This design was run with modified .lib files in place of the original ASAP7 PDK's. Gate delays, capacitances and power were changed (see the excerpt below), so these are not the results of the original ASAP7. The PDK's .lef, .gds and wire RC files are unchanged.

--- config.mk ---
export PLATFORM = asap7
export DESIGN_NAME = data_mem_arbiter
export DESIGN_NICKNAME = d
export VERILOG_FILES = /design/src/rtl/data_mem_arbiter.sv
export SDC_FILE = /design/constraint.sdc
export NUM_CORES = 1
export LEC_CHECK = 0
export BUFFER_PORTS_ARGS = -buffer_cell BUFx2_ASAP7_75t_R
export CAP_MARGIN = 25
export CORE_ASPECT_RATIO = 1.75
export CORE_MARGIN = 1.2
export CORE_UTILIZATION = 52
export CORNER = WC
export CTS_BUF_LIST = BUFx4_ASAP7_75t_R
export DETAILED_ROUTE_END_ITERATION = 8
export PLACE_DENSITY = 0.84
export SLEW_MARGIN = 10
export SYNTH_ARGS = -nofsm -noshare
export SYNTH_HDL_FRONTEND = slang
export SYNTH_SLANG_ARGS = --single-unit
export WC_NLDM_LIB_FILES = /design/modified/asap7sc7p5t_AO_RVT_SS_nldm_211120.lib /design/modified/asap7sc7p5t_INVBUF_RVT_SS_nldm_220122.lib /design/modified/asap7sc7p5t_OA_RVT_SS_nldm_211120.lib /design/modified/asap7sc7p5t_SIMPLE_RVT_SS_nldm_211120.lib /design/modified/asap7sc7p5t_SEQ_RVT_SS_nldm_220123.lib
--- constraint.sdc ---
# times in ps, capacitances in fF
create_clock -name clk_i -period 520 [get_ports clk_i]
set_input_delay 26 -clock clk_i [delete_from_list [all_inputs] [get_ports clk_i]]
set_output_delay 26 -clock clk_i [all_outputs]
set_load 1 [all_outputs]
--- src/rtl/data_mem_arbiter.sv ---
// Two-requester arbiter sharing one data_memory port; one transaction in flight at a time.
// Define ARB_FIXED_PRIORITY_EN for fixed req0-first priority (default: round-robin).
module data_mem_arbiter #(
    parameter int unsigned ADDR_W = 32,
    parameter int unsigned DATA_W = 32
) (
    input  logic              clk_i,
    input  logic              rst_ni,
    input  logic              clk_enable_i,
    input  logic              rd0_i,
    input  logic              wr0_i,
    input  logic [ADDR_W-1:0] addr0_i,
    input  logic [DATA_W-1:0] wdata0_i,
    output logic              ack0_o,
    output logic [DATA_W-1:0] rdata0_o,
    input  logic              rd1_i,
    input  logic              wr1_i,
    input  logic [ADDR_W-1:0] addr1_i,
    input  logic [DATA_W-1:0] wdata1_i,
    output logic              ack1_o,
    output logic [DATA_W-1:0] rdata1_o,
    output logic [ADDR_W-1:0] mem_address_o,
    output logic              mem_read_o,
    output logic              mem_write_o,
    output logic [DATA_W-1:0] mem_writedata_o,
    input  logic [DATA_W-1:0] mem_readdata_i,
    output logic              busy_o
);

    typedef enum logic [1:0] {StIdle, StIssue, StWait, StDone} state_e;

    state_e            state_q, state_d;
    logic              grant_q, grant_d;
    logic              write_q, write_d;
    logic [ADDR_W-1:0] addr_q, addr_d;
    logic [DATA_W-1:0] wdata_q, wdata_d;
    logic [DATA_W-1:0] rdata0_q, rdata0_d;
    logic [DATA_W-1:0] rdata1_q, rdata1_d;

    logic act0, act1, pick1;

    assign act0 = rd0_i | wr0_i;
    assign act1 = rd1_i | wr1_i;

`ifdef ARB_FIXED_PRIORITY_EN
    assign pick1 = act1 & ~act0;
`else
    logic last_grant_q;

    // Reset to 1 so req0 wins the first contended grant.
    always_ff @(posedge clk_i or negedge rst_ni) begin
        if (!rst_ni) begin
            last_grant_q <= 1'b1;
        end else if (clk_enable_i && (state_q == StDone)) begin
            last_grant_q <= grant_q;
        end
    end

    assign pick1 = act1 & (~act0 | ~last_grant_q);
`endif

    always_comb begin
        state_d  = state_q;
        grant_d  = grant_q;
        write_d  = write_q;
        addr_d   = addr_q;
        wdata_d  = wdata_q;
        rdata0_d = rdata0_q;
        rdata1_d = rdata1_q;
        case (state_q)
            StIdle: begin
                if (act0 || act1) begin
                    state_d = StIssue;
                    grant_d = pick1;
                    // rd&wr together is treated as a write
                    write_d = pick1 ? wr1_i : wr0_i;
                    addr_d  = pick1 ? addr1_i : addr0_i;
                    wdata_d = pick1 ? wdata1_i : wdata0_i;
                end
            end
            StIssue: state_d = write_q ? StDone : StWait;
            StWait: begin
                state_d = StDone;
                if (grant_q) rdata1_d = mem_readdata_i;
                else         rdata0_d = mem_readdata_i;
            end
            StDone:  state_d = StIdle;
            default: state_d = StIdle;
        endcase
    end

    always_ff @(posedge clk_i or negedge rst_ni) begin
        if (!rst_ni) begin
            state_q  <= StIdle;
            grant_q  <= 1'b0;
            write_q  <= 1'b0;
            addr_q   <= '0;
            wdata_q  <= '0;
            rdata0_q <= '0;
            rdata1_q <= '0;
        end else if (clk_enable_i) begin
            state_q  <= state_d;
            grant_q  <= grant_d;
            write_q  <= write_d;
            addr_q   <= addr_d;
            wdata_q  <= wdata_d;
            rdata0_q <= rdata0_d;
            rdata1_q <= rdata1_d;
        end
    end

    // Latched address/data only change on grant, so they hold outside ISSUE.
    assign mem_address_o   = addr_q;
    assign mem_writedata_o = wdata_q;
    assign mem_read_o      = (state_q == StIssue) & ~write_q;
    assign mem_write_o     = (state_q == StIssue) & write_q;
    assign ack0_o          = (state_q == StDone) & ~grant_q;
    assign ack1_o          = (state_q == StDone) & grant_q;
    assign rdata0_o        = rdata0_q;
    assign rdata1_o        = rdata1_q;
    assign busy_o          = (state_q != StIdle);

endmodule

--- asap7_excerpts/config.mk ---
# From asap7/config.mk (excerpt)
# The design's config.mk overrides what is set with ?=.
export DONT_USE_CELLS          = *x1p*_ASAP7* *xp*_ASAP7*
export DONT_USE_CELLS          += SDF* ICG*
export MIN_ROUTING_LAYER       ?= M2
export MIN_CLK_ROUTING_LAYER   ?= M4
export MAX_ROUTING_LAYER       ?= M7
--- asap7_excerpts/tech.lef ---
# From asap7/lef/asap7_tech_1x_201209.lef (excerpt)
LAYER M2
  TYPE ROUTING ;
  DIRECTION HORIZONTAL ;
  WIDTH 0.018 ;
  PITCH 0.045 0.036 ;
END M2
LAYER M3
  TYPE ROUTING ;
  DIRECTION VERTICAL ;
  PITCH 0.036 ;
  WIDTH 0.018 ;
END M3
LAYER M4
  TYPE ROUTING ;
  DIRECTION HORIZONTAL ;
  PITCH 0.048 ;
  WIDTH 0.024 ;
END M4
LAYER M5
  TYPE ROUTING ;
  DIRECTION VERTICAL ;
  PITCH 0.048 ;
  WIDTH 0.024 ;
END M5
LAYER M6
  TYPE ROUTING ;
  DIRECTION HORIZONTAL ;
  PITCH 0.064 ;
  WIDTH 0.032 ;
END M6
LAYER M7
  TYPE ROUTING ;
  DIRECTION VERTICAL ;
  PITCH 0.064 ;
  WIDTH 0.032 ;
  TYPE ROUTING ;
  DIRECTION VERTICAL ;
END M7
# From asap7/lef/asap7sc7p5t_28_R_1x_220121a.lef (excerpt)
SITE asap7sc7p5t
  CLASS CORE ;
  SIZE 0.054 BY 0.270 ;
END asap7sc7p5t
--- asap7_excerpts/setRC.tcl ---
# From asap7/setRC.tcl (excerpt)
# Resistance in kohm and capacitance in fF, per um of wire. Final timing uses extracted values instead.
set_layer_rc -layer M2 -resistance 4.62311E-02 -capacitance 1.84542E-01
set_layer_rc -layer M3 -resistance 3.63251E-02 -capacitance 1.53955E-01
set_layer_rc -layer M4 -resistance 2.03083E-02 -capacitance 1.89434E-01
set_layer_rc -layer M5 -resistance 1.93005E-02 -capacitance 1.71593E-01
set_layer_rc -layer M6 -resistance 1.18619E-02 -capacitance 1.76146E-01
set_layer_rc -layer M7 -resistance 1.25311E-02 -capacitance 1.47030E-01
set_wire_rc -signal -resistance 3.23151E-02 -capacitance 1.73323E-01
set_wire_rc -clock -resistance 5.13971E-02 -capacitance 1.44549E-01
--- asap7_excerpts/modified/cells.lib ---
/* Modified .lib (not the original ASAP7 values) */
/* Excerpt of the modified library that the flow read. It holds, for a selection of cell families,
   the type with the most instances after synthesis of the first run. It also covers part of the
   worst setup path after synthesis of the first run. Some of that path's arcs have their delay
   table, with only the index points near the path's slews and loads. Of an arc's conditions, only
   those that set its delay on the path are kept. The other tables are samples, cut to their first
   index points. All files have the units and conditions of the first. Other cells, attributes and
   tables are omitted. */
/* /design/modified/asap7sc7p5t_AO_RVT_SS_nldm_211120.lib (modified) */
library (asap7sc7p5t_AO_RVT_SS_nldm_211120) {
  delay_model : table_lookup;
  capacitive_load_unit (1,ff);
  leakage_power_unit : "1pW";
  time_unit : "1ps";
  voltage_unit : "1V";
  nom_voltage : 0.63;
  lu_table_template (delay_template_7x7_x1) {
    variable_1 : input_net_transition;
    variable_2 : total_output_net_capacitance;
  }
  power_lut_template (power_template_7x7_x1) {
    variable_1 : input_transition_time;
    variable_2 : total_output_net_capacitance;
  }
  cell (AO21x1_ASAP7_75t_R) {
    area : 0.08748;
    leakage_power () {
      value : 1802.99;
    }
    pin (Y) {
      direction : output;
      function : "(A1 * A2) + (B)";
      internal_power () {
        related_pin : "B";
        when : "(!A1 * !A2)";
        rise_power (power_template_7x7_x1) {
          index_1 ("5, 10, 20");
          index_2 ("0.72, 1.44, 2.88");
          values ( \
            "0.0858701, 0.088687, 0.0908398", \
            "0.0833827, 0.0863087, 0.0886649", \
            "0.0788094, 0.0813983, 0.0843298" \
          );
        }
      }
    }
    pin (A1) {
      direction : input;
      capacitance : 0.571102;
      rise_capacitance : 0.571102;
      fall_capacitance : 0.562837;
    }
    pin (A2) {
      direction : input;
      capacitance : 0.58636;
      rise_capacitance : 0.586096;
      fall_capacitance : 0.58636;
    }
    pin (B) {
      direction : input;
      capacitance : 0.587347;
      rise_capacitance : 0.583129;
      fall_capacitance : 0.587347;
    }
  }
  cell (AOI22x1_ASAP7_75t_R) {
    area : 0.1458;
    pin (Y) {
      direction : output;
      function : "(!A1 * !B1) + (!A1 * !B2) + (!A2 * !B1) + (!A2 * !B2)";
      timing () {
        related_pin : "A2";
        timing_sense : negative_unate;
        timing_type : combinational;
        when : "(A1 * !B1 * B2)";
        cell_rise (delay_template_7x7_x1) {
          index_1 ("20, 40, 80");
          index_2 ("0.72, 1.44, 2.88");
          values ( \
            "24.8266, 30.5071, 41.5122", \
            "31.313, 37.7395, 48.9117", \
            "39.6612, 48.275, 62.5156" \
          );
        }
      }
    }
    pin (A1) {
      direction : input;
      capacitance : 1.0963;
      rise_capacitance : 1.0963;
      fall_capacitance : 1.08177;
    }
    pin (A2) {
      direction : input;
      capacitance : 1.24552;
      rise_capacitance : 1.24552;
      fall_capacitance : 1.24502;
    }
    pin (B1) {
      direction : input;
      capacitance : 1.00025;
      rise_capacitance : 1.00025;
      fall_capacitance : 0.997058;
    }
    pin (B2) {
      direction : input;
      capacitance : 1.15257;
      rise_capacitance : 1.1419;
      fall_capacitance : 1.15257;
    }
  }
}
/* /design/modified/asap7sc7p5t_INVBUF_RVT_SS_nldm_220122.lib (modified) */
library (asap7sc7p5t_INVBUF_RVT_SS_nldm_211120) {
  lu_table_template (delay_template_7x7_x1) {
    variable_1 : input_net_transition;
    variable_2 : total_output_net_capacitance;
  }
  cell (BUFx2_ASAP7_75t_R) {
    area : 0.0729;
    leakage_power () {
      value : 2093.35;
    }
    pin (Y) {
      direction : output;
      function : "A";
    }
    pin (A) {
      direction : input;
      capacitance : 0.521695;
      rise_capacitance : 0.521695;
      fall_capacitance : 0.521566;
    }
  }
  cell (BUFx4f_ASAP7_75t_R) {
    area : 0.11664;
    pin (Y) {
      direction : output;
      function : "A";
      timing () {
        related_pin : "A";
        timing_sense : positive_unate;
        timing_type : combinational;
        cell_fall (delay_template_7x7_x1) {
          index_1 ("20, 40");
          index_2 ("11.52, 23.04");
          values ( \
            "59.1627, 78.68", \
            "68.5839, 87.8814" \
          );
        }
      }
    }
    pin (A) {
      direction : input;
      capacitance : 0.97707;
      rise_capacitance : 0.97707;
      fall_capacitance : 0.976252;
    }
  }
  cell (INVx1_ASAP7_75t_R) {
    area : 0.04374;
    leakage_power () {
      value : 367.722;
    }
    pin (Y) {
      direction : output;
      function : "!A";
      timing () {
        related_pin : "A";
        timing_sense : negative_unate;
        timing_type : combinational;
        cell_rise (delay_template_7x7_x1) {
          index_1 ("5, 10");
          index_2 ("0.72, 1.44, 2.88");
          values ( \
            "13.1156, 19.3028, 31.5199", \
            "15.4513, 21.6811, 33.9123" \
          );
        }
      }
    }
    pin (A) {
      direction : input;
      capacitance : 0.549828;
      rise_capacitance : 0.549828;
      fall_capacitance : 0.549206;
    }
  }
}
/* /design/modified/asap7sc7p5t_OA_RVT_SS_nldm_211120.lib (modified) */
library (asap7sc7p5t_OA_RVT_SS_nldm_211120) {
  lu_table_template (delay_template_7x7_x1) {
    variable_1 : input_net_transition;
    variable_2 : total_output_net_capacitance;
  }
  cell (OA21x2_ASAP7_75t_R) {
    area : 0.10206;
    leakage_power () {
      value : 1422.54;
    }
    pin (Y) {
      direction : output;
      function : "(A1 * B) + (A2 * B)";
    }
    pin (A1) {
      direction : input;
      capacitance : 0.430924;
      rise_capacitance : 0.426998;
      fall_capacitance : 0.430924;
    }
    pin (A2) {
      direction : input;
      capacitance : 0.456056;
      rise_capacitance : 0.456056;
      fall_capacitance : 0.455402;
    }
    pin (B) {
      direction : input;
      capacitance : 0.446551;
      rise_capacitance : 0.446551;
      fall_capacitance : 0.441459;
    }
  }
  cell (OAI21x1_ASAP7_75t_R) {
    area : 0.11664;
    pin (Y) {
      direction : output;
      function : "(!A1 * !A2) + (!B)";
      timing () {
        related_pin : "B";
        timing_sense : negative_unate;
        timing_type : combinational;
        when : "(!A1 * A2)";
        cell_fall (delay_template_7x7_x1) {
          index_1 ("20, 40");
          index_2 ("0.72, 1.44");
          values ( \
            "24.9131, 30.0212", \
            "32.4978, 39.1631" \
          );
        }
      }
    }
    pin (A1) {
      direction : input;
      capacitance : 0.863722;
      rise_capacitance : 0.863722;
      fall_capacitance : 0.855523;
    }
    pin (A2) {
      direction : input;
      capacitance : 0.734468;
      rise_capacitance : 0.734468;
      fall_capacitance : 0.732899;
    }
    pin (B) {
      direction : input;
      capacitance : 0.98075;
      rise_capacitance : 0.979978;
      fall_capacitance : 0.98075;
    }
  }
}
/* /design/modified/asap7sc7p5t_SIMPLE_RVT_SS_nldm_211120.lib (modified) */
library (asap7sc7p5t_SIMPLE_RVT_SS_nldm_211120) {
  lu_table_template (delay_template_7x7_x1) {
    variable_1 : input_net_transition;
    variable_2 : total_output_net_capacitance;
  }
  power_lut_template (power_template_7x7_x1) {
    variable_1 : input_transition_time;
    variable_2 : total_output_net_capacitance;
  }
  cell (AND3x1_ASAP7_75t_R) {
    area : 0.08748;
    leakage_power () {
      value : 1145.93;
    }
    pin (Y) {
      direction : output;
      function : "(A * B * C)";
      timing () {
        related_pin : "A";
        timing_sense : positive_unate;
        timing_type : combinational;
        cell_rise (delay_template_7x7_x1) {
          index_1 ("20, 40");
          index_2 ("0.72, 1.44, 2.88");
          values ( \
            "41.4787, 48.1702, 59.8388", \
            "48.1594, 54.8299, 66.4892" \
          );
        }
      }
    }
    pin (A) {
      direction : input;
      capacitance : 0.587075;
      rise_capacitance : 0.585339;
      fall_capacitance : 0.587075;
    }
    pin (B) {
      direction : input;
      capacitance : 0.546912;
      rise_capacitance : 0.546912;
      fall_capacitance : 0.537123;
    }
    pin (C) {
      direction : input;
      capacitance : 0.546067;
      rise_capacitance : 0.546067;
      fall_capacitance : 0.534386;
    }
  }
  cell (NAND2x1_ASAP7_75t_R) {
    area : 0.08748;
    leakage_power () {
      value : 673.134;
    }
    pin (Y) {
      direction : output;
      function : "(!A) + (!B)";
      timing () {
        related_pin : "A";
        timing_sense : negative_unate;
        timing_type : combinational;
        cell_rise (delay_template_7x7_x1) {
          index_1 ("5, 10, 20");
          index_2 ("0.72, 1.44");
          values ( \
            "16.1529, 21.2748", \
            "17.9272, 23.0931", \
            "21.7448, 26.8793" \
          );
        }
      }
      internal_power () {
        related_pin : "B";
        rise_power (power_template_7x7_x1) {
          index_1 ("5, 10");
          index_2 ("0.72, 1.44, 2.88");
          values ( \
            "0.154834, 0.159677, 0.1632", \
            "0.148475, 0.154539, 0.158739" \
          );
        }
      }
    }
    pin (A) {
      direction : input;
      capacitance : 0.82316;
      rise_capacitance : 0.82316;
      fall_capacitance : 0.794254;
    }
    pin (B) {
      direction : input;
      capacitance : 0.822755;
      rise_capacitance : 0.822673;
      fall_capacitance : 0.822755;
    }
  }
  cell (NOR2x1_ASAP7_75t_R) {
    area : 0.08748;
    leakage_power () {
      value : 1041.45;
    }
    pin (Y) {
      direction : output;
      function : "(!A * !B)";
      timing () {
        related_pin : "A";
        timing_sense : negative_unate;
        timing_type : combinational;
        cell_rise (delay_template_7x7_x1) {
          index_1 ("5, 10, 20");
          index_2 ("0.72, 1.44, 2.88");
          values ( \
            "17.9887, 23.9873, 35.8536", \
            "20.0941, 26.1372, 38.0523", \
            "23.7388, 29.8271, 41.8147" \
          );
        }
      }
    }
    pin (A) {
      direction : input;
      capacitance : 0.883793;
      rise_capacitance : 0.858306;
      fall_capacitance : 0.883793;
    }
    pin (B) {
      direction : input;
      capacitance : 0.898315;
      rise_capacitance : 0.898315;
      fall_capacitance : 0.896695;
    }
  }
  cell (OR3x1_ASAP7_75t_R) {
    area : 0.08748;
    leakage_power () {
      value : 781.131;
    }
    pin (Y) {
      direction : output;
      function : "(A) + (B) + (C)";
      timing () {
        related_pin : "A";
        timing_sense : positive_unate;
        timing_type : combinational;
        cell_rise (delay_template_7x7_x1) {
          index_1 ("5, 10, 20");
          index_2 ("0.72, 1.44");
          values ( \
            "31.9563, 40.052", \
            "34.8534, 42.9889", \
            "40.6308, 48.7232" \
          );
        }
      }
    }
    pin (A) {
      direction : input;
      capacitance : 0.648031;
      rise_capacitance : 0.648031;
      fall_capacitance : 0.647158;
    }
    pin (B) {
      direction : input;
      capacitance : 0.602866;
      rise_capacitance : 0.595085;
      fall_capacitance : 0.602866;
    }
    pin (C) {
      direction : input;
      capacitance : 0.60348;
      rise_capacitance : 0.592938;
      fall_capacitance : 0.60348;
    }
  }
  cell (TIEHIx1_ASAP7_75t_R) {
    area : 0.04374;
    leakage_power () {
      value : 0.609401;
    }
    pin (H) {
      direction : output;
      function : "1";
    }
  }
}
/* /design/modified/asap7sc7p5t_SEQ_RVT_SS_nldm_220123.lib (modified) */
library (asap7sc7p5t_SEQ_RVT_SS_nldm_220123) {
  lu_table_template (delay_template_7x7) {
    variable_1 : input_net_transition;
    variable_2 : total_output_net_capacitance;
  }
  power_lut_template (passive_power_template_7x1) {
    variable_1 : input_transition_time;
  }
  cell (DFFASRHQNx1_ASAP7_75t_R) {
    area : 0.37908;
    leakage_power () {
      value : 3844.21;
    }
    pin (QN) {
      direction : output;
      function : "IQN";
      timing () {
        related_pin : "CLK";
        timing_sense : non_unate;
        timing_type : rising_edge;
        cell_rise (delay_template_7x7) {
          index_1 ("5, 10, 20");
          index_2 ("0.72, 1.44, 2.88");
          values ( \
            "81.444, 90.2253, 104.786", \
            "83.4333, 92.2305, 106.787", \
            "87.4491, 96.2547, 110.813" \
          );
        }
      }
    }
    pin (CLK) {
      direction : input;
      capacitance : 0.351525;
      rise_capacitance : 0.351525;
      fall_capacitance : 0.351051;
      internal_power () {
        when : "(!D * !RESETN * !SETN * !QN)";
        rise_power (passive_power_template_7x1) {
          index_1 ("5, 10, 20");
          values ( \
            "0.167692, 0.16645, 0.164483" \
          );
        }
      }
    }
    pin (D) {
      direction : input;
      capacitance : 0.427527;
      rise_capacitance : 0.427527;
      fall_capacitance : 0.422571;
    }
    pin (RESETN) {
      direction : input;
      capacitance : 0.57026;
      rise_capacitance : 0.57026;
      fall_capacitance : 0.567863;
    }
    pin (SETN) {
      direction : input;
      capacitance : 0.831392;
      rise_capacitance : 0.831392;
      fall_capacitance : 0.830979;
    }
    ff (IQN,IQNN) {
      clear : "!SETN";
      clocked_on : "CLK";
      next_state : "!D";
      preset : "!RESETN";
    }
  }
}
The following results are with the modified .lib, not the original.
== Yosys cells after proc, flatten, opt, wreduce, memory -nomap -nowiden ==
Cells that the tools add are included.

* Output and inout bits: 133
* Input bits: 167
* Bits in registers: 133

* Eq/ne operators: 4
* Reductions and logical operators: 8
* Bitwise operators: 12
* Mux-type cells: 6

{| class="wikitable"
|+ Operator list
! kind !! number
|-
| 2-to-1 mux 32 bit || 2
|-
| AND reduction 3 bit || 3
|-
| one-hot mux 2 bit (4 select lines) || 1
|-
| bitwise AND 1 bit || 5
|-
| equality test 2 bit (second input constant) || 2
|-
| NOT 1 bit || 4
|-
| OR 1 bit || 3
|-
| equality test 2 x 1 -> 1 bit (second input constant) || 1
|-
| logical NOT 2 bit || 1
|-
| 2-to-1 mux 1 bit || 2
|-
| 2-to-1 mux 2 bit || 1
|-
| inequality test 2 bit (second input constant) || 1
|-
| AND reduction 2 bit || 1
|-
| nonzero test 2 bit || 1
|-
| logical AND 1 bit || 1
|-
| logical OR 1 bit || 1
|}

== Logic depth before layout (Yosys ltp) ==
Gate-level depths: netlist of the first run.

* Depth in word-level cells: 5
* Gate-level depth with buffers: 8
* Mapped depth without buffers: 4

== Worst setup path before layout of the first run ==
Ideal clock, no wire load.

* Kind: reg-to-reg
* Start: register state_q[1]
* End: register addr_q[10], in the netlist mem_address_o[10]
* Buffers on the path: 4
* Stages on the path, launching flop included: 8
* Setup slack: 76.1 ps
* Arrival: 399.7 ps
* Period minus slack after synthesis: 443.9 ps
* Cell sequence: DFFASRHQNx1 BUFx6f AND3x1 OAI21x1 BUFx6f BUFx12f BUFx4f AOI22x1

* Cells in the longest elaborated chain, start to end: 2

{| class="wikitable"
|+ RTL lines
! element !! line !! RTL
|-
| from (decl) || 32 || <nowiki>state_e state_q, state_d;</nowiki>
|-
| from (signal assigned) || 94 || <nowiki>state_q <= StIdle;</nowiki>
|-
| from (signal assigned) || 102 || <nowiki>state_q <= state_d;</nowiki>
|-
| logical NOT 2 bit || 70 || <nowiki>case (state_q)</nowiki>
|-
| AND reduction 3 bit (no line) || n/a ||
|-
| to (signal assigned) || 105 || <nowiki>addr_q <= addr_d;</nowiki>
|-
| to (decl) || 35 || <nowiki>logic [ADDR_W-1:0] addr_q, addr_d;</nowiki>
|}

No other way between the ends.
A chain may end at the register's enable or synchronous reset.

== Worst setup path after layout of the first run ==
* Start: register last_grant_q
* End: register addr_q[6], in the netlist mem_address_o[6]

* Cells in the longest elaborated chain, start to end: 4

{| class="wikitable"
|+ RTL lines
! element !! line !! RTL
|-
| from (decl) || 48 || <nowiki>logic last_grant_q;</nowiki>
|-
| from (signal assigned) || 55 || <nowiki>last_grant_q <= grant_q;</nowiki>
|-
| NOT 1 bit || 59 || <nowiki>assign pick1 = act1 & (~act0 | ~last_grant_q);</nowiki>
|-
| OR 1 bit || 59 ||
|-
| bitwise AND 1 bit || 59 ||
|-
| 2-to-1 mux 32 bit || 77 || <nowiki>addr_d = pick1 ? addr1_i : addr0_i;</nowiki>
|}

No other way between the ends.

== Cells and area after synthesis of the first run, for the excerpt's cell types ==
{| class="wikitable"
|+ Instances and area
! cell type !! number !! area of all instances (µm²)
|-
| INVx1 || 134 || 5.861
|-
| DFFASRHQNx1 || 133 || 50.418
|-
| AO21x1 || 68 || 5.949
|-
| NAND2x1 || 68 || 5.949
|-
| NOR2x1 || 65 || 5.686
|-
| AOI22x1 || 64 || 9.331
|-
| BUFx2 || 13 || 0.948
|-
| BUFx4f || 11 || 1.283
|-
| OA21x2 || 4 || 0.408
|-
| AND3x1 || 4 || 0.350
|-
| OR3x1 || 4 || 0.350
|-
| OAI21x1 || 2 || 0.233
|-
| TIEHIx1 || 1 || 0.044
|-
| types not in the excerpt (9) || 92 || 10.818
|-
| total || 663 || 97.628
|}

== Slew, load and delay along the worst setup path after synthesis of the first run ==
Ideal clock, no wire load.

* Kind: reg-to-reg
* Clock arrival at the launching flip-flop: 0.0 ps

{| class="wikitable"
|+ Arc by arc
! cell type !! pins !! transitions !! input transition (ps) !! load (fF) !! cell delay (ps)
|-
| DFFASRHQNx1 || CLK->QN || rise->rise || 0.0 || 1.15 || 84.7
|-
| BUFx6f || A->Y || rise->rise || 39.9 || 5.39 || 48.5
|-
| AND3x1 || A->Y || rise->rise || 26.6 || 0.98 || 46.1
|-
| OAI21x1 || B->Y || rise->fall || 29.2 || 1.15 || 31.9
|-
| BUFx6f || A->Y || fall->fall || 34.7 || 5.27 || 49.5
|-
| BUFx12f || A->Y || fall->fall || 22.5 || 11.79 || 45.3
|-
| BUFx4f || A->Y || fall->fall || 24.7 || 12.45 || 62.9
|-
| AOI22x1 || A2->Y || fall->rise || 51.1 || 0.43 || 30.8
|}

* Arrival: 399.7 ps
* Data required time: 475.8 ps
* Setup slack: 76.1 ps

The following results are with the modified .lib, not the original.
==> results of run 1 <==
==> worst min path at each step <==
stage / end / slack [ps] / cells past startpoint
floorplan: last_grant_q$_DFFE_PN1P_ / -20 / 0
global placement: rdata0_o[4]$_DFFE_PN0P_ / 62 / 1
detailed placement: rdata0_o[4]$_DFFE_PN0P_ / 60 / 1
CTS: mem_address_o[2]$_DFFE_PN0P_ / -87 / 3
global route: rdata1_o[5]$_DFFE_PN0P_ / 10 / 5
finish: rdata0_o[2]$_DFFE_PN0P_ / 15 / 5
==> kinds of logic after synthesis <==
family	Yosys count
buf+inv	179
other cells	1
simple gates	146
flops	133
compound gates	204
==> routing by layer <==
layer	track usage, %	vias to the layer above	wire length [µm]
M7	0.1481	-	8
M6	0	4	0
M5	7.968	4	319
M4	5.027	287	501
M3	25.86	1246	2023
M2	23.95	5538	929
M1	-	3855	-
==> worst max-delay path: stages, from the launching register on <==
cell,delay (ps)
DFFASRHQNx1,142
OAI21x1,76
BUFx24,93
NAND2x1,30
BUFx2,55
AOI22x1,35
BUFx2,53
==> Yosys cell counts, types with 2 or more instances <==
cell type    count  area (µm²)
AND3x1           4      0.3499
AND4x1           2      0.2041
AO21x1          68       5.949
AOI21x1         66       7.698
AOI22x1         64       9.331
BUFx12f          3      0.7873
BUFx2           13      0.9477
BUFx3           10      0.8748
BUFx4f          11       1.283
BUFx5            3      0.3499
BUFx6f           4      0.5832
DFFASRHQNx1    133       50.42
INVx1          134       5.861
NAND2x1         68       5.949
NOR2x1          65       5.686
OA21x2           4      0.4082
OAI21x1          2      0.2333
OR2x2            2      0.1750
OR3x1            4      0.3499
==> final cells by class <==
| class | instances | area [µm²] |
|---|---|---|
| flip-flops and latches | 133 | 50.42 |
| well taps | 132 | 3.849 |
| multi-input cells | 350 | 36.42 |
| inverters | 135 | 5.919 |
| repair buffers | 837 | 63.63 |
| tie cells | 133 | 5.817 |
| fillers | 527 | 14.97 |
| clock inverters | 12 | 0.7290 |
| clock buffers | 20 | 2.041 |
==> per-stage QoR <==
| stage | std cells | setup WS, ps | total power (W) | area [µm²] | util (%) |
|---|---|---|---|---|---|
| after floorplan | 795 | 76.12 | 0.0007504 | 103.4 | - |
| after global placement | 1192 | 44.74 | 0.0008985 | 126.5 | 68.83 |
| after detailed placement | 1192 | 33.81 | 0.0009073 | 126.5 | 68.83 |
| after CTS | 1473 | 0.4837 | 0.001073 | 147.5 | 80.27 |
| after global routing | 1752 | -16.56 | 0.001193 | 168.8 | 91.85 |
| final | 1752 | -22.01 | 0.001153 | 168.8 | 91.85 |
==> timing repair <==
| action | CTS | global route |
|---|---|---|
| hold buffers | 248 | 274 |
| hold endpoints to repair | 202 | 76 |
| pin swaps | 0 | 22 |
| setup buffers | 1 | 3 |
| cloned | 0 | 1 |
| setup endpoints to repair | 1 | 66 |
==> power by group <==
group	leakage, nW	internal, W	switching (W)
Sequential	326	0.000329	0.0000997
Combinational	1380	0.000284	0.000324
Clock	41.4	0.0000393	0.0000766
Total	1740	0.000652	0.000500
==> sequential cells by signal, indices dropped and copies added, names as in the netlist <==
name             flops
rdata1_o            32
mem_writedata_o     32
last_grant_q         1
rdata0_o            32
mem_address_o       32
state_q              2
write_q              1
grant_q              1
==> impl_metrics.toml, run 1 <==
[clock_tree]
cts.path.max_buffers = 2
cts_buffers = 17
cts-root-buf = "BUFx4"
htreeDepth = 4
cts_tree = "done"
clock_latency_ps = 153
clkSlewWorstSetupHoldPaths_ps = 42
clock_sinks = 133

[worst_setup_path]
rr_startpoint = "last_grant_q$_DFFE_PN1P_"
cp-endpoint = "mem_address_o[6]$_DFFE_PN0P_"
crit_type = "register to register"
critPathCaptureType = "register"
cp.required_ps = 643
setup.worst_path.start_class = "register"
worstSetupStartpoint = "last_grant_q$_DFFE_PN1P_"
reg2regPathDepth = 6
rrSetupSlack_ps = -22
reg2reg_to = "mem_address_o[6]$_DFFE_PN0P_"
cp.arrival_ps = 665
crit_path_max_fanout = 64

[pwr]
power_density_mw_per_mm2 = 6832
leakagePower_nw = 1744
vdd_drop_max_v = 0.004253

[sta]
rsz0062_at_grt = "yes"
max_freq_ghz = 1.845
fin_crit_sh_pct = 104.2
layout_setup_ws_ps = -22.01
hold_viol_final = 0
worst_clock_skew_ps = 9.574
post-route-min-period_ps = 542.0
drv_slew = 0
setup_viol = 18
finalSetupTns_ps = -100.9
slew_headroom_pct = 40.88
worstMarginPinSlew_ps = 189.2
fin_hold_ws_ps = 14.88

[drt]
first_pass_iters = 4
postRouteAntennaNets = 0
initialDrtViolationCount = 216
drt-total-wl_um = 3782
viasPerCell = 6.241
via_count = 10930
wl_per_cell_um = 2.159
drc = 0

[synth]
synthAdderAreaFrac_pct = 0
synth_comb_area_leader = "compound AO/OA/AOI/OAI gates"
syn_inst = 663
ys.flop_type = "DFFASRHQNx1"
synth_seq_area_share_pct = 51.64
async_flop_share_pct = 100.0
synth_simple_gate_area_share_pct = 13.11
ys_types = 22
synthXorXnorAreaFrac_pct = 0
synth_compound_area_share_pct = 24.19
synth_area_um2 = 97.63
synth-seq-cells = 133
ys.warnings.count = 1
postSynthAreaPerCell_um2 = 0.1473

[grt]
overflow = 0
grt_pass1_vias = 8873
grt_pass1_wl_um = 4351
grt.total_usage_pct = 12.76
grt_max_degree = 105

[outcome]
violations = "setup timing"
run_status = "complete, but fails checks"

[floorplanning]
die_y_um = 20.53
die_x_um = 12.76
num_rows = 66
dieArea_um2 = 261.8
core_area_um2 = 183.8
initial_core_util_pct = 53.12
pin_count = 300

[min_path]
hold_class = "input port to asynchronous set/reset pin"

[cells_and_area]
diodes = 0
drive_above_1_share_pct = 53.89
final_common_cell = "BUFx2"
final_cell_mix = "822 x BUFx2, 138 x INVx1, 133 x DFFASRHQNx1, 133 x TIEHIx1"
nNetsFinal = 1774
synthToLayoutAreaGrowth_pct = 72.92

[placement]
gp_congestion = 0.5831
dp_hpwl_um = 1815
portBuffers = 299

[job]
drv_cap = 0
Power figures use the tool's default switching activity.
==> run 2: changes to the inputs <==
--- a/config.mk
+++ b/config.mk
@@ -7,13 +7,15 @@
 export LEC_CHECK = 0
 export BUFFER_PORTS_ARGS = -buffer_cell BUFx2_ASAP7_75t_R
 export CAP_MARGIN = 25
+export CELL_PAD_IN_SITES_DETAIL_PLACEMENT = 1
+export CELL_PAD_IN_SITES_GLOBAL_PLACEMENT = 1
 export CORE_ASPECT_RATIO = 1.75
 export CORE_MARGIN = 1.2
-export CORE_UTILIZATION = 52
+export CORE_UTILIZATION = 40
 export CORNER = WC
 export CTS_BUF_LIST = BUFx4_ASAP7_75t_R
 export DETAILED_ROUTE_END_ITERATION = 8
-export PLACE_DENSITY = 0.84
+export PLACE_DENSITY_LB_ADDON = 0.1
 export SLEW_MARGIN = 10
 export SYNTH_ARGS = -nofsm -noshare
 export SYNTH_HDL_FRONTEND = slang
==> constraint.sdc (replaced) <==
# times in ps, capacitances in fF
create_clock -name clk_i -period 520 [get_ports clk_i]
set_input_delay 26 -clock clk_i [delete_from_list [all_inputs] [get_ports clk_i]]
set_output_delay 26 -clock clk_i [all_outputs]
set_load 5 [all_outputs]
The following results are with the modified .lib, not the original.
==> impl_metrics.toml, run 2 (synthesized netlist as in run 1, its figures left out) <==
[cells_and_area]
final_cell_mix = "827 x BUFx2, 138 x INVx1, 133 x DFFASRHQNx1, 133 x TIEHIx1"
drive_above_1_share_pct = 54.14
multi_input_area_um2 = 36.42
nNetsFinal = 1786
postLayoutCoreUtil_pct = 71.80
register_area_um2 = 50.42
diodes = 0
fillCellCount = 2167
synthToLayoutAreaGrowth_pct = 74.52
final_common_cell = "BUFx2"

[worst_setup_path]
rr_startpoint = "state_q[0]$_DFFE_PN0P_"
crit_type = "register to register"
setup.worst_path.start_class = "register"
cp.required_ps = 637
reg2regPathDepth = 6
critPathCaptureType = "register"
worstSetupStartpoint = "state_q[0]$_DFFE_PN0P_"
cp-endpoint = "mem_address_o[24]$_DFFE_PN0P_"
cp.arrival_ps = 645
rrSetupSlack_ps = -7
crit_path_max_fanout = 19
reg2reg_to = "mem_address_o[24]$_DFFE_PN0P_"

[clock_tree]
clock_latency_ps = 158
clock_sinks = 133
clkSlewWorstSetupHoldPaths_ps = 41
cts_buffers = 17
cts-root-buf = "BUFx4"
cts.path.max_buffers = 2
htreeDepth = 4
cts_tree = "done"

[outcome]
run_status = "complete, but fails checks"
violations = "setup timing"

[sta]
fin_crit_sh_pct = 101.4
max_freq_ghz = 1.896
slew_headroom_pct = 28.76
drv_slew = 0
fin_hold_ws_ps = 16.93
hold_viol_final = 0
layout_setup_ws_ps = -7.334
worst_clock_skew_ps = 10.66
worstMarginPinSlew_ps = 228.0
setup_viol = 14
post-route-min-period_ps = 527.3
rsz0062_at_grt = "yes"

[floorplanning]
initial_core_util_pct = 41.14
die_x_um = 14.21
num_rows = 75
core_area_um2 = 237.3
die_y_um = 23.07
pin_count = 300
dieArea_um2 = 327.7

[drt]
first_pass_iters = 4
via_count = 11190
wl_per_cell_um = 2.613
drc = 0
drt-total-wl_um = 4649
initialDrtViolationCount = 178
postRouteAntennaNets = 0
viasPerCell = 6.290

[placement]
dp_hpwl_um = 1989
post-place-ws_ps = 27.51
gp_congestion = 0.5585
portBuffers = 299

[min_path]
hold_class = "input port to asynchronous set/reset pin"

[grt]
grt.total_usage_pct = 11.67
overflow = 0
grt_pass1_wl_um = 4774
grt_max_degree = 80
grt_pass1_vias = 8955

[pwr]
leakagePower_nw = 1759
power_density_mw_per_mm2 = 7996
p_total_w = 0.001362
vdd_drop_max_v = 0.002333

[job]
drv_cap = 0
[run 2: cell count changes in the layout (fill, tap and decap cells not counted), sizes merged]
cell,previous run,this run
INV,147,144
BUF,857,869
[run 2: worst min path at each step]
stage                     slack, ps                            end  depth (start not counted)
after floorplan                 -20       last_grant_q$_DFFE_PN1P_                          0
after global placement           64       rdata1_o[16]$_DFFE_PN0P_                          1
after detailed placement         62       rdata1_o[16]$_DFFE_PN0P_                          1
after CTS                       -95  mem_address_o[19]$_DFFE_PN0P_                          3
after global routing              8            write_q$_DFFE_PN0P_                          4
final                            17       rdata1_o[16]$_DFFE_PN0P_                          5
[run 2: per-stage QoR]
step / setup TNS, ps / instance area (µm²) / cells
after floorplan: 0 / 103.4 / 795
after global placement: 0 / 127.2 / 1211
after detailed placement: 0 / 127.2 / 1211
after CTS: -13.26 / 148.1 / 1490
after global routing: -282.7 / 170.4 / 1779
final: -28.42 / 170.4 / 1779
[run 2: power breakdown]
group	switching (W)	internal, W	leakage [nW]
sequential	0.000108	0.000329	326
combinational	0.000529	0.000282	1390
clock	0.0000757	0.0000374	39.4
total	0.000712	0.000648	1760
[run 2: metal layers]
layer  up-vias  wire (µm)  track usage [%]
M7           -          0                0
M6           0          0                0
M5           2        249            6.026
M4         204        556            5.969
M3        1075       2481            23.71
M2        6033       1361            21.77
M1        3876          -                -
[run 2: repair_timing]
item                       in CTS  in global routing
setup buffers                   1                 10
pin swaps                       1                  0
hold buffers                  249                274
setup endpoints to repair       4                 76
hold endpoints to repair      203                 72
gates cloned                    0                  5
[run 2: worst max-delay path: stages, from the launching register on]
cell and delay [ps]:
DFFASRHQNx1 112, BUFx2 55, AND3x1 50, OAI21x1 56, BUFx3 72, BUFx8 84, AOI22x1 48
[run 2: cell type report]
type                            count  area share (%)
Multi-Input combinational cell    350           21.38
Clock buffer                       20           1.198
Sequential cell                   133           29.59
Clock inverter                      9          0.2824
Tap cell                          150           2.567
Timing Repair Buffer              849           38.09
Inverter                          135           3.483
Tie cell                          133           3.414
==> run 3: changes to the inputs <==
--- a/config.mk
+++ b/config.mk
@@ -7,15 +7,12 @@
 export LEC_CHECK = 0
 export BUFFER_PORTS_ARGS = -buffer_cell BUFx2_ASAP7_75t_R
 export CAP_MARGIN = 25
-export CELL_PAD_IN_SITES_DETAIL_PLACEMENT = 1
-export CELL_PAD_IN_SITES_GLOBAL_PLACEMENT = 1
 export CORE_ASPECT_RATIO = 1.75
 export CORE_MARGIN = 1.2
-export CORE_UTILIZATION = 40
+export CORE_UTILIZATION = 29
 export CORNER = WC
 export CTS_BUF_LIST = BUFx4_ASAP7_75t_R
 export DETAILED_ROUTE_END_ITERATION = 8
-export PLACE_DENSITY_LB_ADDON = 0.1
 export SLEW_MARGIN = 10
 export SYNTH_ARGS = -nofsm -noshare
 export SYNTH_HDL_FRONTEND = slang
The following results are with the modified .lib, not the original.
==> impl_metrics.toml, run 3 (synthesized netlist as in run 1, its figures left out) <==
[outcome]
run_status = "finished, final reports clean"

[clock_tree]
clkSlewWorstSetupHoldPaths_ps = 46
clock_sinks = 133
cts.path.max_buffers = 2
cts_buffers = 17
cts_tree = "done"
htreeDepth = 4
cts-root-buf = "BUFx4"
clock_latency_ps = 158

[worst_setup_path]
path_depth = 5
cp.required_ps = 638
setup.worst_path.start_class = "register"
path_buf_inv = 2
crit_slowest_cell = "DFFASRHQNx1"
crit_path_max_fanout = 57
reg2reg_to = "mem_writedata_o[22]$_DFFE_PN0P_"
path_cells = "OA21x2 -> BUFx24 -> BUFx24 -> AOI21x1 -> AOI22x1"
cp.arrival_ps = 622
rr_startpoint = "last_grant_q$_DFFE_PN1P_"
crit_type = "register to register"
reg2regPathDepth = 5
rrSetupSlack_ps = 16
critPathCaptureType = "register"
crit_family = "compound AO/OA/AOI/OAI gates"
crit_top_cell = "BUFx24"
crit_path_max_incr_delay_ps = 115

[cells_and_area]
diodes = 0
multi_input_area_um2 = 36.42
nNetsFinal = 1808
final_common_cell = "BUFx2"
final_cell_mix = "839 x BUFx2, 134 x INVx1, 133 x DFFASRHQNx1, 133 x TIEHIx1"
synthToLayoutAreaGrowth_pct = 77.22
register_area_um2 = 50.42
finalNonFillerCells = 1832
fillCellCount = 1534
drive_above_1_share_pct = 55.08

[pwr]
power_density_mw_per_mm2 = 7485
swShare_pct = 50.36
cell_internal_pwr_w = 0.0006412
leakagePower_nw = 1779
switching_power_w = 0.0006522
power_frac_seq_pct = 32.2
clkPwrFrac_pct = 9.3
vdd_drop_max_v = 0.002107
combPwrFrac_pct = 58.4

[floorplanning]
dieArea_um2 = 433.9
initial_core_util_pct = 29.39
core_area_um2 = 332.2
die_x_um = 16.27
die_y_um = 26.67
pin_count = 300
num_rows = 89

[sta]
layout_setup_ws_ps = 16.41
worst_clock_skew_ps = 10.42
worstMarginPinSlew_ps = 199.5
drv_slew = 0
max_freq_ghz = 1.986
fin_crit_sh_pct = 96.84
hold_viol_final = 0
setup_viol = 0
post-route-min-period_ps = 503.6
rsz0062_at_grt = "yes"
slew_headroom_pct = 37.67

[min_path]
hold_class = "input port to register"
min_path_cells = 6
hp-start = "wdata0_i[21]"
min_to = "mem_writedata_o[21]$_DFFE_PN0P_"

[placement]
gp_congestion = 0.5444
portBuffers = 299
post-place-ws_ps = 28.62
dp_hpwl_um = 1976
dp_cells = 1249

[drt]
m2Wirelength_um = 1054
first_pass_iters = 4
drt-total-wl_um = 3255
viasPerCell = 5.521
drc = 0
via_count = 10120
wl_m3_um = 1643
initialDrtViolationCount = 125
wl_per_cell_um = 1.777
m4_wirelength_um = 379
postRouteAntennaNets = 0

[job]
drv_cap = 0

[grt]
grt.total_usage_pct = 7.895
grt_pass1_vias = 8525
grt_max_degree = 66
overflow = 0
grt_pass1_wl_um = 4324
## run 3: how the worst max path moves through the flow
stage	start	endpoint	slack, ps
global placement	rd1_i	mem_writedata_o[14]$_DFFE_PN0P_	35
floorplan	state_q[1]$_DFFE_PN0P_	mem_address_o[10]$_DFFE_PN0P_	76
finish	last_grant_q$_DFFE_PN1P_	mem_writedata_o[22]$_DFFE_PN0P_	16
global route	state_q[0]$_DFFE_PN0P_	ack1_o	-18
detailed placement	rd1_i	mem_writedata_o[25]$_DFFE_PN0P_	29
CTS	state_q[0]$_DFFE_PN0P_	ack1_o	1
## run 3: area by class of cell
cell class	count	share of cell area (%)
Clock buffer	19	1.121
Tie cell	133	3.362
Clock inverter	13	0.5477
Tap cell	178	3.000
Timing Repair Buffer	871	38.35
Sequential cell	133	29.14
Multi-Input combinational cell	350	21.05
Inverter	135	3.430
## run 3: power by group through the flow
| stage | combinational (W) | clock (W) | sequential, W |
|---|---|---|---|
| floorplan | 0.000529 | 0 | 0.000411 |
| global placement | 0.000679 | 0 | 0.000422 |
| detailed placement | 0.000683 | 0 | 0.000421 |
| global route | 0.000794 | 0.000134 | 0.000426 |
| finish | 0.000757 | 0.000121 | 0.000418 |
| CTS | 0.000720 | 0.000126 | 0.000416 |
## run 3: routing by layer
metal	GRT usage [%]	share of wire, %	up-vias
M7	0	0	-
M6	0	0	0
M5	4.080	5.5	0
M4	4.026	12	173
M3	15.92	50	716
M2	14.81	32	5303
M1	-	-	3923
## run 3: through the flow
step | hold slack, ps | total power (W) | cell area, µm² | TNS (ps) | utilization, %
global placement | 67.71 | 0.001100 | 129.0 | 0 | 38.83
CTS | -102.2 | 0.001263 | 151.2 | 0 | 45.51
finish | 17.15 | 0.001295 | 173.0 | 0 | 52.08
floorplan | -20.27 | 0.0009392 | 103.4 | 0 | -
detailed placement | 69.59 | 0.001104 | 129.0 | 0 | 38.83
global route | -0.6696 | 0.001354 | 173.0 | -17.76 | 52.08
## run 3: timing repair
item | CTS | global route
hold buffers | 258 | 282
setup endpoints to repair | 4 | 66
pin swaps | 1 | 0
setup buffers | 3 | 7
endpoints found under the hold margin | 194 | 81
## run 3: worst reg2reg max path, delay by kind of cell (launching register included)
| family | cells | stage delay, ps |
|---|---|---|
| AOI/OAI and AO/OA | 3 | 221 |
| DFF | 1 | 115 |
| buffers and inverters | 2 | 130 |
